<file path="config.mk">
export PLATFORM = asap7
export DESIGN_NAME = eu_ooo_issue_queue
export DESIGN_NICKNAME = d
export VERILOG_FILES = /design/src/rtl/eu_ooo_issue_queue.sv
export SDC_FILE = /design/constraint.sdc
export NUM_CORES = 1
export LEC_CHECK = 0
export ABC_AREA = 1
export BUFFER_PORTS_ARGS = -buffer_cell BUFx4_ASAP7_75t_R
export CORE_MARGIN = 1.5
export CORE_UTILIZATION = 45
export CORNER = TC
export DETAILED_ROUTE_END_ITERATION = 10
export PLACE_DENSITY = 0.66
export SLEW_MARGIN = 30
export SYNTH_ARGS = -nofsm -noshare
export SYNTH_HDL_FRONTEND = slang
export SYNTH_SLANG_ARGS = --single-unit
</file>
<file path="constraint.sdc">
# times in ps, capacitances in fF
create_clock -name clk -period 425 [get_ports clk]
set_input_delay 85 -clock clk [delete_from_list [all_inputs] [get_ports clk]]
set_output_delay 85 -clock clk [all_outputs]
set_load 2 [all_outputs]
</file>
<file path="src/rtl/eu_ooo_issue_queue.sv">
// Out-of-order issue queue: collapsing entry array (slot 0 = oldest) with
// tag-broadcast wakeup and oldest-ready select toward the EU's ALU.
module eu_ooo_issue_queue #(
    parameter int LOG2_DEPTH = 3,
    parameter int NUM_SRC    = 2,
    parameter int NUM_WAKE   = 2,
    parameter int OPCODE_W   = 6,
    parameter int TAG_W      = 6
) (
    input  logic                      clk,
    input  logic                      reset,
    input  logic                      disp_valid_i,
    output logic                      disp_ready_o,
    input  logic [OPCODE_W-1:0]       disp_opcode_i,
    input  logic [TAG_W-1:0]          disp_dst_tag_i,
    input  logic [NUM_SRC*TAG_W-1:0]  disp_src_tag_i,
    input  logic [NUM_SRC-1:0]        disp_src_rdy_i,
    input  logic [NUM_WAKE-1:0]       wake_valid_i,
    input  logic [NUM_WAKE*TAG_W-1:0] wake_tag_i,
    output logic                      issue_valid_o,
    input  logic                      issue_ready_i,
    output logic [OPCODE_W-1:0]       issue_opcode_o,
    output logic [TAG_W-1:0]          issue_dst_tag_o,
    output logic [NUM_SRC*TAG_W-1:0]  issue_src_tag_o,
    input  logic                      flush_i,
    output logic [LOG2_DEPTH:0]       count_o
);

    localparam int unsigned DEPTH = 2 ** LOG2_DEPTH;
    localparam int          CW    = LOG2_DEPTH + 1;

    logic [CW-1:0]                           r_count;
    logic [DEPTH-1:0]                        r_valid;
    logic [DEPTH-1:0][OPCODE_W-1:0]          r_op;
    logic [DEPTH-1:0][TAG_W-1:0]             r_dst;
    logic [DEPTH-1:0][NUM_SRC*TAG_W-1:0]     r_src;
    logic [DEPTH-1:0][NUM_SRC-1:0]           r_rdy;

    logic [DEPTH-1:0]                        w_vld_nxt;
    logic [DEPTH-1:0][OPCODE_W-1:0]          w_op_nxt;
    logic [DEPTH-1:0][TAG_W-1:0]             w_dst_nxt;
    logic [DEPTH-1:0][NUM_SRC*TAG_W-1:0]     w_src_nxt;
    logic [DEPTH-1:0][NUM_SRC-1:0]           w_rdy_nxt;
    logic [DEPTH-1:0][NUM_SRC-1:0]           w_rdy_wk;
    logic [NUM_SRC-1:0]                      w_disp_rdy;

    logic                  w_any;
    logic [LOG2_DEPTH-1:0] w_sel;
    logic                  w_issue_valid;
    logic                  w_issue_fire;
    logic                  w_disp_ready;
    logic                  w_disp_fire;
    logic [CW-1:0]         w_cnt_nxt;
    logic [CW-1:0]         w_wr;

    function automatic logic f_match(
        input logic [TAG_W-1:0]          tag,
        input logic [NUM_WAKE-1:0]       wv,
        input logic [NUM_WAKE*TAG_W-1:0] wt
    );
        logic hit;
        hit = 1'b0;
        for (int unsigned w = 0; w < NUM_WAKE; w++) begin
            if (wv[w] && (wt[w*TAG_W +: TAG_W] == tag)) hit = 1'b1;
        end
        return hit;
    endfunction

    // Readiness uses registered rdy bits only; wakeups become visible next cycle.
    always_comb begin
        w_any = 1'b0;
        w_sel = '0;
        for (int unsigned i = 0; i < DEPTH; i++) begin
            if (!w_any && r_valid[i] && (&r_rdy[i])) begin
                w_any = 1'b1;
                w_sel = LOG2_DEPTH'(i);
            end
        end
    end

    assign w_issue_valid = w_any & ~flush_i & ~reset;
    assign w_issue_fire  = w_issue_valid & issue_ready_i;
    assign w_disp_ready  = (r_count < CW'(DEPTH)) & ~reset;
    assign w_disp_fire   = disp_valid_i & w_disp_ready & ~flush_i;

    assign disp_ready_o    = w_disp_ready;
    assign issue_valid_o   = w_issue_valid;
    assign issue_opcode_o  = w_issue_valid ? r_op[w_sel]  : '0;
    assign issue_dst_tag_o = w_issue_valid ? r_dst[w_sel] : '0;
    assign issue_src_tag_o = w_issue_valid ? r_src[w_sel] : '0;
    assign count_o         = r_count;

    always_comb begin
        w_rdy_wk   = '0;
        w_disp_rdy = '0;
        for (int unsigned i = 0; i < DEPTH; i++) begin
            for (int unsigned s = 0; s < NUM_SRC; s++) begin
                w_rdy_wk[i][s] = r_rdy[i][s] |
                    f_match(r_src[i][s*TAG_W +: TAG_W], wake_valid_i, wake_tag_i);
            end
        end
        for (int unsigned s = 0; s < NUM_SRC; s++) begin
            w_disp_rdy[s] = disp_src_rdy_i[s] |
                f_match(disp_src_tag_i[s*TAG_W +: TAG_W], wake_valid_i, wake_tag_i);
        end
    end

    // Order within one edge: wakeup, then collapse above the issued slot, then append.
    always_comb begin
        w_cnt_nxt = r_count + CW'(w_disp_fire) - CW'(w_issue_fire);
        w_wr      = r_count - CW'(w_issue_fire);
        w_vld_nxt = '0;
        w_op_nxt  = '0;
        w_dst_nxt = '0;
        w_src_nxt = '0;
        w_rdy_nxt = '0;
        for (int unsigned i = 0; i < DEPTH; i++) begin
            int unsigned j;
            j = i;
            if (w_issue_fire && (i >= 32'(w_sel)) && (i < DEPTH - 1)) j = i + 1;
            w_op_nxt[i]  = r_op[j];
            w_dst_nxt[i] = r_dst[j];
            w_src_nxt[i] = r_src[j];
            w_rdy_nxt[i] = w_rdy_wk[j];
            if (w_disp_fire && (CW'(i) == w_wr)) begin
                w_op_nxt[i]  = disp_opcode_i;
                w_dst_nxt[i] = disp_dst_tag_i;
                w_src_nxt[i] = disp_src_tag_i;
                w_rdy_nxt[i] = w_disp_rdy;
            end
            w_vld_nxt[i] = (CW'(i) < w_cnt_nxt);
            if (!w_vld_nxt[i]) w_rdy_nxt[i] = '0;
        end
    end

    always_ff @(posedge clk) begin
        if (reset || flush_i) begin
            r_count <= '0;
            r_valid <= '0;
            r_op    <= '0;
            r_dst   <= '0;
            r_src   <= '0;
            r_rdy   <= '0;
        end else begin
            r_count <= w_cnt_nxt;
            r_valid <= w_vld_nxt;
            r_op    <= w_op_nxt;
            r_dst   <= w_dst_nxt;
            r_src   <= w_src_nxt;
            r_rdy   <= w_rdy_nxt;
        end
    end

endmodule

</file>
==> summary.txt <==
STA
  • Hold Vio Cnt, Final: 0
  • Max Clk Rate: 1840 MHz
  • Final setup TNS: -8577 ps
  • Final Cycle Share: 128%
  • Worst hold margin: 28.6 ps
  • Unrepaired setup endpoints after global routing: true
  • Endpoints failing setup: 234
  • Final setup margin: -119 ps
  • Total count of max-transition violations in the final report: 0
  • Final period demand of the worst path: 544 ps
  • Relative slew slack: 39.0%
  • Clock Skew: 10.0 ps
  • Least-Margin Pin Slew: 195 ps

Clock network
  • CTS clk-pin slew, worst paths: 21 ps
  • Cts hold-fix bufs: 0
  • Clock tree buffer depth: 3
  • Clk root buf: BUFx8
  • Clk Latency, worst-skew pair: 88 ps
  • CTS tree: done
  • Clock Sinks: 219
  • Num CTS Buffers: 15
  • CTS H-tree lvls: 1

Synth
  • Top post-synthesis cells by area: DFFHQNx1 (25%), OA21x2 (10%), AOI21x1 (10%)
  • Cell count after synthesis: 2092
  • Yosys reg bits: 219
  • Syn Std Cell Area: 252 um2
  • Primary FF master, synth: DFFHQNx1
  • Cell taking the most area after synthesis: DFFHQNx1
  • Sequential fraction of the synthesis area: 25.3%
  • Async set or reset register ratio after synthesis: 0%
  • Syn avg cell area: 0.120 um2
  • Number of distinct library cells after synthesis: 40
  • Top-area cell type share of the netlist area: 25.3%
  • Post-Syn Nets: 2138
  • Yosys warning total: 1

Route
  • M4 WL: 1370 um
  • First-pass iteration count of the detailed router: 4
  • Vias per cell: 8.87
  • Starting DRT DRC Count: 480
  • M2 WL: 2840 um
  • Top sig layer: M6
  • Average wire per standard cell: 3.43 um
  • Via count: 21800
  • Detailed Route WL: 8410 um
  • Drc violations: 0
  • Routed wl M3: 4000 um
  • ANT nets after route: 0

Status
  • Status: complete, but fails checks
  • Failing checks: setup timing

Placed design
  • RePlAce Congestion: 0.645
  • Placed cell count: 2356
  • DP Worst Slack: -24.3 ps
  • Post-detailed-placement half-perimeter wirelength: 5640 um
  • PortBufs: 74

Layout
  • Sequential standard cell area: 63.9 um2
  • Share of layout cells above drive strength 1: 40.7%
  • Post-Layout Cell Count: 2454
  • Area occupied by multi-input gates: 167 um2
  • P&R area growth vs syn: 16.9%
  • # diodes: 0
  • Fill count: 2789
  • Final nets: 2320

Floorplan
  • Chip Width: 26.7 um
  • Initial core utilization: 45.5%
  • I/O pin total: 75
  • CORE AREA: 554 um2
  • Chip height: 26.7 um
  • FP Rows: 87
  • DIE AREA: 711 um2

Global routing
  • Largest net degree at the start of global routing: 90
  • First-pass GRT wire length: 11800 um
  • Grt ovf: 0
  • Vias in the first global route: 18500
  • GRT Util Overall: 13.8%

Power and ir drop
  • Clock group share of total power: 37.7%
  • Max rail drop VDD: 2.35 mV
  • Seq pwr share: 49.2%
  • Switching share of power: 26.0%
  • Logic pwr share: 13.1%
  • LEAKAGE: 346 nW
  • P per Cell Area: 4250 nW/um2
  • P_int: 0.000926 W
  • Switching power: 0.000326 W

Worst setup path
  • Worst setup EP type: output port
  • Setup crit start kind: flop
  • Cell Chain, Critical Path: NOR3x2, OR4x1, AO21x1, OAI21x1, NOR2x2, BUFx12f, BUFx12f, NAND2x1, OA211x2, OAI21x1, AOI21x1, BUFx4f
  • CP bufs+invs: 3
  • Top cell family by delay on the critical path: simple AND/OR/NAND/NOR gates
  • Largest stage delay, worst path: 64 ps
  • Critical Path RT: 340 ps
  • Crit-path max FO: 8
  • Worst Path Arrival: 459 ps
  • CP Class: reg -> out
  • Slowest stage cell on the critical path: DFFHQNx1

Hold path
  • Hold Crit Class: in -> reg

Flow run
  • Maxcap violations: 0
## through the flow
step	power (W)	cell area (um2)	util, %
2_1_floorplan	0.000750	252	-
3_3_place_gp	0.000791	272	49.1
3_5_place_dp	0.000792	272	49.1
4_1_cts	0.00125	291	52.4
5_1_grt	0.00127	294	53.1
6_report	0.00125	294	53.1
## cell usage in the layout, fill, tap and decap left out, drive strengths merged, types with 13 or more instances in the layout
| cell type | count |
|---|---|
| NAND2 | 213 |
| AND3 | 13 |
| INV | 208 |
| NOR3 | 16 |
| NOR2 | 78 |
| OAI21 | 73 |
| AOI22 | 22 |
| AO22 | 17 |
| AND5 | 14 |
| XOR2 | 89 |
| AO21 | 237 |
| AOI211 | 25 |
| OA21 | 248 |
| XNOR2 | 52 |
| DFFHQN | 219 |
| AOI21 | 217 |
| BUF | 355 |
| OR3 | 24 |
| OA211 | 111 |
## cell families (layout without fill, tap and decap cells)
logic type	after synthesis	in the layout	synth area share [%]
flops	219	219	25.3
buf+inv	375	563	9.04
simple gates	390	390	14.8
fa+ha+maj	1	1	0.0810
xor+xnor	141	141	8.97
compound gates	966	966	41.7
## cell usage after synthesis, types with 10 or more instances
library cell	instances
NOR2x2	11
OR3x1	24
NOR3x1	14
BUFx6f	10
DFFHQNx1	219
AND2x2	10
OA211x2	111
AOI22x1	22
AND5x1	14
NOR2x1	67
NAND2x1	212
AND3x1	13
OA21x2	248
AO21x1	237
BUFx2	146
XOR2x2	89
AOI211x1	25
AOI21x1	217
XNOR2x2	52
AND4x1	10
BUFx3	11
AO22x1	17
INVx1	195
OAI21x1	73
## state kept, by name, summed over array words and instances, names as in the netlist
signal,count
r_src,96
r_valid,7
r_dst,48
r_op,48
r_rdy,16
count_o,4
## routing by layer
metal / global-route usage, % / up-vias
M1: - / 7560
M2: 32.0 / 12000
M3: 28.0 / 1983
M6: 0 / 0
M5: 2.03 / 4
M4: 4.67 / 172
M7: 0 / -
## power groups by stage
stage          registers [W]  clock network [W]  logic, W
2_1_floorplan       0.000637                  0  0.000113
3_3_place_gp        0.000637                  0  0.000154
3_5_place_dp        0.000637                  0  0.000155
4_1_cts             0.000618           0.000471  0.000159
5_1_grt             0.000616           0.000488  0.000168
6_report            0.000616           0.000472  0.000165
## final cells by class
type                    instances  area share, %
multi-input cells            1498           56.6
flip-flops and latches        219           21.7
repair buffers                336           15.0
inverters                     202           3.19
well taps                     174           1.72
clock buffers                  19           1.63
clock inverters                 4          0.119
repair inverters                2         0.0644
## repair_timing
action | in CTS | in global routing
cloned | 22 | 4
hold endpoints to repair | 0 | 0
endpoints found under the setup margin | 222 | 238
resized for setup | 151 | 38
setup buffers | 40 | 7
pin swaps | 61 | 37
## worst paths after layout
check / start / slack, ps / end / cells after the start
setup / recovery: r_rdy[5] / -119 / issue_src_tag_o[4] / 12
hold / removal: disp_opcode_i[2] / 29 / r_op[8] / 2
setup reg to reg: r_rdy[4] / -43 / r_op[10] / 19
hold reg to reg: r_dst[42] / 73 / r_dst[42] / 3
No activity file was read; power rests on OpenSTA's default activity.
